===== config.mk =====
export PLATFORM = ihp-sg13g2
export DESIGN_NAME = uart_rx_fifo
export DESIGN_NICKNAME = d
export VERILOG_FILES = /design/src/rtl/uart_rx_fifo.sv
export SDC_FILE = /design/constraint.sdc
export NUM_CORES = 1
export LEC_CHECK = 0
export ABC_AREA = 0
export ABC_CLOCK_PERIOD_IN_PS = 1600
export BUFFER_PORTS_ARGS = -buffer_cell sg13g2_buf_2
export CAP_MARGIN = 20
export CORE_UTILIZATION = 60
export DETAILED_ROUTE_END_ITERATION = 12
export GPL_TIMING_DRIVEN = 0
export PLACE_DENSITY = 0.84
export REMOVE_ABC_BUFFERS = 1
export SLEW_MARGIN = 5
export SYNTH_ARGS = -nofsm -noshare
export SYNTH_HDL_FRONTEND = slang
export SYNTH_SLANG_ARGS = --single-unit

===== constraint.sdc =====
create_clock -name clk -period 1.6 [get_ports clk]
set_input_delay 0.16 -clock clk [delete_from_list [all_inputs] [get_ports clk]]
set_output_delay 0.16 -clock clk [all_outputs]
set_load 0.02 [all_outputs]

===== src/rtl/uart_rx_fifo.sv =====
// Receive-side byte FIFO for a UART: first-word-fall-through, sticky overflow
// on dropped bytes, almost-full flag decoded from the occupancy register.
module uart_rx_fifo #(
  parameter int DEPTH       = 16,
  parameter int AFULL_LEVEL = 12
) (
  input  logic                     clk,
  input  logic                     reset_n,
  input  logic [7:0]               in_data,
  input  logic                     in_valid,
  output logic [7:0]               out_data,
  output logic                     out_valid,
  input  logic                     out_ready,
  output logic [$clog2(DEPTH):0]   count,
  output logic                     afull,
  output logic                     overflow,
  input  logic                     ovf_clear
);

  localparam int AW = $clog2(DEPTH);
  localparam logic [AW:0]   FULL_CNT  = (AW+1)'(DEPTH);
  localparam logic [AW:0]   AFULL_CNT = (AW+1)'(AFULL_LEVEL);
  localparam logic [AW:0]   CNT_ONE   = 1;
  localparam logic [AW-1:0] PTR_ONE   = 1;

  logic [7:0]    mem_q [DEPTH];
  logic [AW-1:0] wr_ptr_q, wr_ptr_d;
  logic [AW-1:0] rd_ptr_q, rd_ptr_d;
  logic [AW:0]   count_q, count_d;
  logic          valid_q, valid_d;
  logic          ovf_q, ovf_d;
  logic          push, pop, full, drop;

  always_comb begin
    pop   = valid_q & out_ready;
    full  = (count_q == FULL_CNT);
    // A pop in the same cycle frees a slot, so a full FIFO still accepts the byte.
    push  = in_valid & (~full | pop);
    drop  = in_valid & full & ~pop;

    wr_ptr_d = push ? wr_ptr_q + PTR_ONE : wr_ptr_q;
    rd_ptr_d = pop  ? rd_ptr_q + PTR_ONE : rd_ptr_q;

    count_d = count_q;
    case ({push, pop})
      2'b10:   count_d = count_q + CNT_ONE;
      2'b01:   count_d = count_q - CNT_ONE;
      default: count_d = count_q;
    endcase

    valid_d = (count_d != '0);

    // Set wins over clear when a drop coincides with ovf_clear.
    if (drop)           ovf_d = 1'b1;
    else if (ovf_clear) ovf_d = 1'b0;
    else                ovf_d = ovf_q;
  end

  always_ff @(posedge clk or negedge reset_n) begin
    if (!reset_n) begin
      wr_ptr_q <= '0;
      rd_ptr_q <= '0;
      count_q  <= '0;
      valid_q  <= 1'b0;
      ovf_q    <= 1'b0;
    end else begin
      wr_ptr_q <= wr_ptr_d;
      rd_ptr_q <= rd_ptr_d;
      count_q  <= count_d;
      valid_q  <= valid_d;
      ovf_q    <= ovf_d;
    end
  end

  // Storage is left unreset; the output mux hides anything stale.
  always_ff @(posedge clk) begin
    if (push) mem_q[wr_ptr_q] <= in_data;
  end

  assign out_valid = valid_q;
  assign out_data  = valid_q ? mem_q[rd_ptr_q] : 8'h00;
  assign count     = count_q;
  assign afull     = (count_q >= AFULL_CNT);
  assign overflow  = ovf_q;

endmodule


==> impl_results.md, run 1 <==
- Final Cycle Share: 1.03
- Max_slew headroom: 0.879
- Syn Inst Count: ~460
- Data arrival, critical path: 1.49 ns
- Count of different cell masters after synthesis: 31
- Clock Pin Slew Worst Setup and Hold Paths: 0.03 ns
- Layout Cells excl Fill: 708
- Area contributors post-synth: dfrbpq_1 (57%), mux2_1 (19%), mux4_1 (12%), buf_4 (1.6%), buf_1 (1.6%)
- Static leakage power: around 430 nW
- Placed Area: between 10000 and 15000 um^2
- Top Ports: 29
- Row cnt: 37
- Cts bufs inserted: roughly 50
- 1st-pass router iterations: 5
- CP Buf/Inv Count: 4
- VDD IR max: 9.19 mV
- Die X: approximately 180 um
- RD Place Congestion: approximately 0.45
- Max Cap Viol: 0
- Synthesized area: 12400 um^2
- Critical path's top delay family: multiplexers
- Starting Density: 0.619
- Share of post-route cells with drive strength above 1: 0.199
- Vias in the first global route: 4853
- Worst slack, placed: -0.541 ns
- Failing checks: max-fanout violations, negative setup slack
- RSZ-0062 raised after global routing: true
- Post-DRT Antenna Nets: 0
- Layout area overhead: 28.1%
- Yosys Warn Count: 1
- H-tree depth: 5
- Worst skew pair latency: approximately 0.37 ns
- Gr usage total: 0.109
- Height of the die: approximately 180 um
- Initial antenna violation count: 0
- CP Launch Type: flip-flop
- Diode count: 0
- WL final: 27900 um
- Hold Fails Final Rpt: 0
- Clk Tree Root Cell: buf_8
- Dpl hpwl: approximately 14000 um
- PortBufs: 28
- Worst Max-Slew Pin Slew: 0.302 ns
- First-pass GRT wire length: approximately 38000 um
- Starting DRC count in detailed routing: between 300 and 400
- Tmin final: roughly 1.6 ns
- Maximum net fanout on the critical path: 8
- Outcome: finished with violations
- N_taps: 0
- Final Core Density: 0.793
- Max-slew violations: 0
- Pwr Total: 17.6 mW
- Pin count of the biggest net entering global routing: 17
- Number of remaining DRC errors: 0
- Syn Area/Cell: between 20 and 30 um^2
- Req. time, crit path: 1.44 ns
- Fin nets: between 700 and 800
- Longest Clk Path Bufs: 3
- Pwr dens: between 1000 and 1500 nW/um^2
- CP endpoint kind: output port
- Hold Slack: about 0.028 ns
- Critical path, cell by cell: buf_8 -> buf_16 -> buf_16 -> mux4_1 -> mux4_1 -> and2_1 -> buf_8
- Crit path largest cell delay: approximately 0.26 ns
- Clock Skews: 0.0101 ns
- Max-fanout violation count: 1
- Avg WL per Cell: around 40 um
- Grt ovf: 0
- Cell count after placement: around 600
- Finish-stage setup viols: 5
- Post-synth top area share: 0.566
- CTS tree: done
- Die area: around 32000 um^2
- Kind of critical path: reg -> out
- Most used flip-flop cell after synthesis: dfrbpq_1
- Fmax: about 600 MHz
- Setup TNS: -0.122 ns
- Fin area: about 16000 um^2
- Sink Count: approximately 140
- Synth area leader: dfrbpq_1
- Worst setup margin: -0.0499 ns
- Sequential share of the synthesized area: 0.566
- Routed vias: between 4000 and 5000
- Core Footprint: 20000 um^2
- Type of the most critical hold path: in -> reg
- Slowest stage cell, crit path: mux4_1
- Fill cell count: approximately 600
- Yosys reg bits: about 140
- Vias per cell: ~7
[power breakdown]
group | switching [mW] | internal [mW]
sequential | 0.782 | 7.16
clock | 1.36 | 2.99
combinational | 2.05 | 3.27
total | 4.20 | 13.4
[placed cells by master, fill, tap and decap left out, types with 2 or more instances in the layout]
master,netlist,layout
inv_1,2,17
nand3_1,7,7
nor2_1,11,5
a21oi_1,3,3
nand4_1,3,3
dlygate4sd3_1,0,5
nor3_1,2,2
nand2_1,13,7
a221oi_1,2,2
or2_1,3,3
xnor2_1,9,9
nand2b_1,8,7
buf_16,0,21
mux4_1,40,40
dfrbpq_2,0,4
mux2_1,128,128
o21ai_1,8,8
xor2_1,2,2
nor2_2,0,6
dfrbpq_1,143,139
nand2_2,1,7
and2_1,10,9
nor2b_1,4,4
buf_8,7,51
buf_1,27,34
tiehi,1,128
buf_2,4,29
buf_4,14,19
[synth_stat cells, types with 2 or more instances]
library cell  count
mux2_1          128
o21ai_1           8
nand2b_1          8
a21oi_1           3
a221oi_1          2
or2_1             3
xnor2_1           9
and2_1           10
nand4_1           3
buf_2             4
xor2_1            2
inv_1             2
dfrbpq_1        143
buf_1            27
buf_8             7
nor2b_1           4
nand3_1           7
nor2_1           11
buf_4            14
nor3_1            2
nand2_1          13
mux4_1           40
[logic make-up (layout without fill, tap and decap cells)]
logic type | Yosys count | after routing | synth area share
flip-flops | 143 | 143 | 0.566
other | 1 | 128 | 0.000586
AND/OR/NAND/NOR | 67 | 67 | 0.0488
buffers and inverters | 54 | 176 | 0.0494
XOR/XNOR | 11 | 11 | 0.0129
multiplexers | 168 | 168 | 0.311
AO/OA/AOI/OAI | 15 | 15 | 0.0123
[sequential cells by signal (all words and copies together), names as in the netlist]
name,count
count,5
mem_q,128
out_valid,1
overflow,1
rd_ptr_q,4
wr_ptr_q,4
[worst paths after layout]
check                            startpoint      endpoint  slack [ns]  cells after the start
worst max-delay path            rd_ptr_q[0]   out_data[4]       -0.05                      7
worst min-delay path             in_data[4]  mem_q[11][4]        0.03                      2
worst max register to register     count[0]   mem_q[3][5]        0.03                     10
worst min register to register     overflow      overflow        0.31                      2
max in group asynchronous           reset_n   wr_ptr_q[0]        1.09                      3
min in group asynchronous           reset_n   rd_ptr_q[3]        0.23                      2
[final cells by class]
type                       instances  area, um^2  area share
sequential                       143        7010       0.442
multi-input combinational        261        4810       0.303
timing repair buffer             110        1520      0.0957
clock buffer                      49        1500      0.0948
tie                              128         929      0.0585
clock inverter                    15        81.6     0.00514
inverter                           2        10.9    0.000686
[per-layer routing]
layer	global-route usage	vias to the layer above	wire, um
Metal1	-	2180	-
Metal2	0.291	2356	14600
Metal3	0.149	361	10300
Metal4	0.0119	6	2910
Metal5	0	-	26
[repair_timing]
| action | 4_1_cts | 5_1_grt |
|---|---|---|
| hold buffers | 5 | 0 |
| resized for setup | 51 | 25 |
| pin swaps | 9 | 5 |
| setup buffers | 28 | 10 |
| setup endpoints to repair | 137 | 99 |
| hold endpoints to repair | 5 | 0 |
No activity file was read; power rests on OpenSTA's default activity.
==> inputs of run 2 (changes only) <==
--- a/config.mk
+++ b/config.mk
@@ -9,12 +9,15 @@
 export ABC_CLOCK_PERIOD_IN_PS = 1600
 export BUFFER_PORTS_ARGS = -buffer_cell sg13g2_buf_2
 export CAP_MARGIN = 20
+export CORE_MARGIN = 20
 export CORE_UTILIZATION = 60
 export DETAILED_ROUTE_END_ITERATION = 12
 export GPL_TIMING_DRIVEN = 0
+export HOLD_SLACK_MARGIN = 0.08
 export PLACE_DENSITY = 0.84
 export REMOVE_ABC_BUFFERS = 1
 export SLEW_MARGIN = 5
 export SYNTH_ARGS = -nofsm -noshare
 export SYNTH_HDL_FRONTEND = slang
 export SYNTH_SLANG_ARGS = --single-unit
+export TNS_END_PERCENT = 20
==> impl_results.md, run 2 (synthesis results as in run 1) <==
- Outcome: finished with violations
- Failing checks: max-fanout violations, negative setup slack
- Most flops, register: mem_q
- Avg WL per Cell: 33.6 um (-15%)
- Metal4 WL: 1220 um (-58%)
- CP Launch Type: flip-flop
- CTS tree: done
- Setup TNS: -0.816 ns (-0.694 ns)
- Static leakage power: 441 nW (+3.3%)
- Pwr Total: 17.0 mW (-3.6%)
- Die X: 184 um (+2.8%)
- PortBufs: 28 (unchanged)
- Clk Tree Root Cell: buf_8
- Metal3 WL: 9540 um (-7.7%)
- CP endpoint kind: flip-flop
- Die area: 33700 um^2 (+5.7%)
- 1st-pass router iterations: 4 (-1)
- Max Cap Viol: 0 (unchanged)
- Wl on Metal2: 12200 um (-16%)
- Commonest non-fill, non-tap cells in the layout: dfrbpq_1 (138), mux2_1 (128), tiehi (128), buf_8 (46), mux4_1 (40)
- Hold Fails Final Rpt: 0 (unchanged)
- Cts bufs inserted: 49 (unchanged)
- Fmax: 598 MHz (-1.3%)
- Max_slew headroom: 0.751 (-0.128)
- Longest Clk Path Bufs: 3 (unchanged)
- Req. time, crit path: 1.85 ns (+0.41 ns)
- Data arrival, critical path: 1.92 ns (+0.43 ns)
- Starting Density: 0.617 (-0.00207)
- Grt ovf: 0 (unchanged)
- Dpl hpwl: 15000 um (+3.8%)
- Worst skew pair latency: 0.37 ns (about the same)
- Top Ports: 29 (unchanged)
- First-pass GRT wire length: 34300 um (-9.0%)
- Tmin final: 1.67 ns (+0.0214 ns)
- Vias in the first global route: 4637 (-4.5%)
- Row cnt: 37 (unchanged)
- Pwr dens: 1100 nW/um^2 (-0.80%)
- Kind of critical path: reg -> reg
- Initial antenna violation count: 0 (unchanged)
- Hold Slack: 0.140 ns (+0.112 ns)
- N_taps: 0 (unchanged)
- Height of the die: 184 um (+2.8%)
- Maximum net fanout on the critical path: 8 (unchanged)
- Layout area overhead: 24.5%
- Worst slack, placed: -0.332 ns (+0.209 ns)
- Share of post-route cells with drive strength above 1: 0.173 (-0.0257)
- Routed vias: 4352 (-11%)
- RSZ-0062 raised after global routing: true
- Worst setup margin: -0.0713 ns (-0.0214 ns)
- Clock Skews: 0.0128 ns (+0.00273 ns)
- Number of remaining DRC errors: 0 (unchanged)
- Most common cell after layout, fill and taps aside: dfrbpq_1
- Post-DRT Antenna Nets: 0 (unchanged)
- Starting DRC count in detailed routing: 266 (-24%)
- Pin count of the biggest net entering global routing: 17 (unchanged)
- Max-slew violations: 0 (unchanged)
- Clock Pin Slew Worst Setup and Hold Paths: 0.03 ns (about the same)
- H-tree depth: 5 (unchanged)
- Final Cycle Share: 1.04 (+0.0134)
- Sink Count: 143 (unchanged)
- Vias per cell: 6.34 (-8.4%)
- RD Place Congestion: 0.485 (+8.9%)
- Max-fanout violation count: 1 (unchanged)
- Fin nets: 686 (-3.1%)
- Max reg flops: 128 (unchanged)
- Worst Max-Slew Pin Slew: 0.625 ns (+0.322 ns)
- Core Footprint: 20100 um^2 (+0.34%)
- Finish-stage setup viols: 16 (+11)
- Type of the most critical hold path: in -> reg
- VDD IR max: 16.3 mV (+77%)
- Diode count: 0 (unchanged)
- Gr usage total: 0.0915 (-0.0174)
- WL final: 23100 um (-17%)
-- run 2: path summary, 6_finish.rpt --
kind / cells past startpoint / endpoint / slack, ns / start
setup / recovery: 6 / mem_q[6][6] / -0.07 / out_valid
hold / removal: 3 / mem_q[11][5] / 0.14 / in_data[5]
setup reg to reg: 6 / mem_q[6][6] / -0.07 / out_valid
hold reg to reg: 2 / overflow / 0.31 / overflow
max in group asynchronous: 3 / count[4] / 1.06 / reset_n
min in group asynchronous: 2 / rd_ptr_q[3] / 0.24 / reset_n
-- run 2: area by class of cell --
class	instances	area, um^2
Sequential cell	143	7010
Multi-Input combinational cell	261	4820
Fill cell	667	4650
Clock buffer	49	1500
Timing Repair Buffer	88	1060
Tie cell	128	929
Clock inverter	15	81.6
Inverter	2	10.9
-- run 2: worst max-delay path: stages (launching register included) --
cell and delay [ns]:
dfrbpq_2 0.20, buf_8 0.09, nand2_2 0.05, nand3_1 0.13, nand3_1 0.25, nor2_1 0.55
mux2_1 0.28
-- run 2: through the flow --
stage | std cells | cell area, um^2 | util
5_1_grt | 686 | 15400 | 0.768
6_report | 686 | 15400 | 0.768
3_5_place_dp | 602 | 13300 | 0.660
4_1_cts | 679 | 15300 | 0.760
2_1_floorplan | 534 | 12700 | -
3_3_place_gp | 562 | 13000 | 0.646
-- run 2: power by group --
group / switching, mW / internal, mW
clock network: 1.32 / 2.99
registers: 0.718 / 7.16
logic: 1.85 / 2.94
total: 3.89 / 13.1
-- run 2: timing repair --
action                                 4_1_cts  5_1_grt
endpoints found under the hold margin        3        0
hold buffers                                 3        0
setup buffers                               10        7
setup endpoints to repair                  122      127
gates resized for setup                     45       18
pin swaps                                    2        2
-- run 2: per-layer routing --
layer   vias up  global-route usage  part of all wire
Metal1     2129                   -                 -
Metal2     2046               0.243              0.53
Metal3      170               0.136              0.41
Metal4        7            0.000537             0.053
Metal5        -                   0            0.0022
==> inputs of run 3 (changes only) <==
--- a/config.mk
+++ b/config.mk
@@ -6,7 +6,7 @@
 export NUM_CORES = 1
 export LEC_CHECK = 0
 export ABC_AREA = 0
-export ABC_CLOCK_PERIOD_IN_PS = 1600
+export ABC_CLOCK_PERIOD_IN_PS = 1900
 export BUFFER_PORTS_ARGS = -buffer_cell sg13g2_buf_2
 export CAP_MARGIN = 20
 export CORE_MARGIN = 20
==> constraint.sdc (replaced) <==
create_clock -name clk -period 1.9 [get_ports clk]
set_input_delay 0.19 -clock clk [delete_from_list [all_inputs] [get_ports clk]]
set_output_delay 0.19 -clock clk [all_outputs]
set_load 0.02 [all_outputs]
==> impl_results.md, run 3 (synthesis results as in run 1) <==
- Row cnt: 37 (unchanged)
- N_taps: 0 (unchanged)
- Clock Skews: 0.00547 ns (-0.00738 ns)
- Most flops, register: mem_q
- Share of post-route cells with drive strength above 1: 0.137 (-0.0364)
- Worst skew pair latency: 0.37 ns (about the same)
- Max Cap Viol: 0 (unchanged)
- Area of the multi-input gates: 4770 um^2 (-0.98%)
- CP Buf/Inv Count: 3 (+2)
- Sink Count: 143 (unchanged)
- VDD IR max: 17.8 mV (+9.6%)
- 1st-pass router iterations: 4 (unchanged)
- Max-slew violations: 0 (unchanged)
- Req. time, crit path: 1.71 ns (-0.14 ns)
- RD Place Congestion: 0.485 (unchanged)
- Max reg flops: 128 (unchanged)
- Worst setup margin: 0.0642 ns (+0.135 ns)
- First-pass GRT wire length: 33200 um (-3.3%)
- Slowest stage cell, crit path: mux4_1
- Gr usage total: 0.0885 (-0.00304)
- Critical path, cell by cell: buf_1 -> buf_4 -> mux4_1 -> mux4_1 -> and2_1 -> buf_2
- PortBufs: 28 (unchanged)
- WL final: 21600 um (-6.4%)
- Hold Fails Final Rpt: 0 (unchanged)
- Type of the most critical hold path: in -> reg
- Layout Cells excl Fill: 671 (-2.2%)
- Placed Area: 13300 um^2 (unchanged)
- Pwr dens: 925 nW/um^2 (-16%)
- CP Launch Type: flip-flop
- Fin nets: 671 (-2.2%)
- Cts bufs inserted: 49 (unchanged)
- Failing checks: max-fanout violations
- Most used cell, CP: mux4_1
- Starting Density: 0.617 (unchanged)
- Starting DRC count in detailed routing: 216 (-19%)
- Grt ovf: 0 (unchanged)
- RSZ-0062 raised after global routing: true
- CTS tree: done
- CP endpoint kind: output port
- Routed vias: 4266 (-2.0%)
- Clock Pin Slew Worst Setup and Hold Paths: 0.03 ns (about the same)
- Maximum net fanout on the critical path: 8 (unchanged)
- Cell count after placement: 602 (unchanged)
- Die X: 184 um (unchanged)
- Layout area overhead: 21.1%
- Finish-stage setup viols: 0 (-16)
- Post-DRT Antenna Nets: 0 (unchanged)
- Core Footprint: 20100 um^2 (unchanged)
- Number of remaining DRC errors: 0 (unchanged)
- Vias per cell: 6.36 (+0.22%)
- Fmax: ~540 MHz
- Worst Max-Slew Pin Slew: 0.662 ns (+0.0373 ns)
- Vias in the first global route: 4548 (-1.9%)
- H-tree depth: 5 (unchanged)
- Height of the die: 184 um (unchanged)
- Commonest non-fill, non-tap cells in the layout: dfrbpq_1 (143), mux2_1 (128), tiehi (128), mux4_1 (40), buf_8 (36)
- Die area: 33700 um^2 (unchanged)
- Hold Slack: 0.180 ns (+0.0399 ns)
- Diode count: 0 (unchanged)
- Max_slew headroom: 0.736 (-0.0149)
- Max-fanout violation count: 1 (unchanged)
- Tmin final: ~1.8 ns
- Pwr Total: 13.9 mW (-18%)
- Dpl hpwl: 15000 um (unchanged)
- Most common cell after layout, fill and taps aside: dfrbpq_1
- Fill cell count: 709 (+6.3%)
- Pin count of the biggest net entering global routing: 17 (unchanged)
- Register Area: 7010 um^2 (-0.13%)
- Outcome: finished with violations
- Fin area: 15000 um^2 (-2.7%)
- Crit path largest cell delay: 0.27 ns (-0.28 ns)
- Worst slack, placed: -0.0324 ns (+0.300 ns)
- Data arrival, critical path: 1.65 ns (-0.27 ns)
- Critical path's top delay family: buffers and inverters
- Final Cycle Share: 0.966
- Avg WL per Cell: 32.1 um (-4.3%)
- Initial antenna violation count: 0 (unchanged)
- Longest Clk Path Bufs: 3 (unchanged)
- Top Ports: 29 (unchanged)
- Clk Tree Root Cell: buf_8
- Static leakage power: 453 nW (+2.8%)
- Kind of critical path: reg -> out
run 3: cell types whose count changed in the layout (fill, tap and decap cells not counted), sizes merged:
cell / previous run / this run
buf: 134 / 119
run 3: layout make-up:
class                      instances  area share
clock inverter                    15     0.00544
tie                              128      0.0619
timing repair buffer              73      0.0465
inverter                           2    0.000726
clock buffer                      49       0.100
multi-input combinational        261       0.318
sequential                       143       0.467
run 3: layer usage:
layer / up-vias / routed length (um) / track usage
Metal5: - / 34 / 0
Metal4: 2 / 1040 / 0.000941
Metal3: 136 / 9230 / 0.136
Metal2: 2017 / 11300 / 0.228
Metal1: 2111 / - / -
run 3: metrics by stage:
step / TNS [ns] / utilization
finish: 0 / 0.747
global route: -0.0365 / 0.747
CTS: -2.89 / 0.744
detailed placement: -0.221 / 0.660
global placement: -8.33 / 0.646
floorplan: -0.528 / -
run 3: path summary, 6_finish.rpt:
path                             start  slack, ns          end  cells after the start
hold reg to reg               overflow       0.31     overflow                      2
max in group asynchronous      reset_n       1.34     count[4]                      3
hold / removal               out_ready       0.18  rd_ptr_q[2]                      4
min in group asynchronous      reset_n       0.27  rd_ptr_q[3]                      2
setup / recovery           rd_ptr_q[2]       0.06  out_data[7]                      6
setup reg to reg             out_valid       0.11  mem_q[6][6]                      6
run 3: repair_timing:
item | 4_1_cts | 5_1_grt
pin swaps | 1 | 1
hold buffers | 3 | 0
gates resized for setup | 15 | 6
setup endpoints to repair | 31 | 40
hold endpoints to repair | 3 | 0
setup buffers | 0 | 2
run 3: worst reg2reg max path, stage delays in order (launching register included):
cell      delay [ns]
dfrbpq_1        0.19
buf_1           0.19
nand2_2         0.09
nand3_1         0.14
nand3_1         0.21
nor2_1          0.56
mux2_1          0.29
run 3: where the power goes:
part	switching, mW	internal, mW	total, mW
Sequential	0.581	6.02	6.61
Clock	1.10	2.52	3.61
Combinational	1.44	2.21	3.65
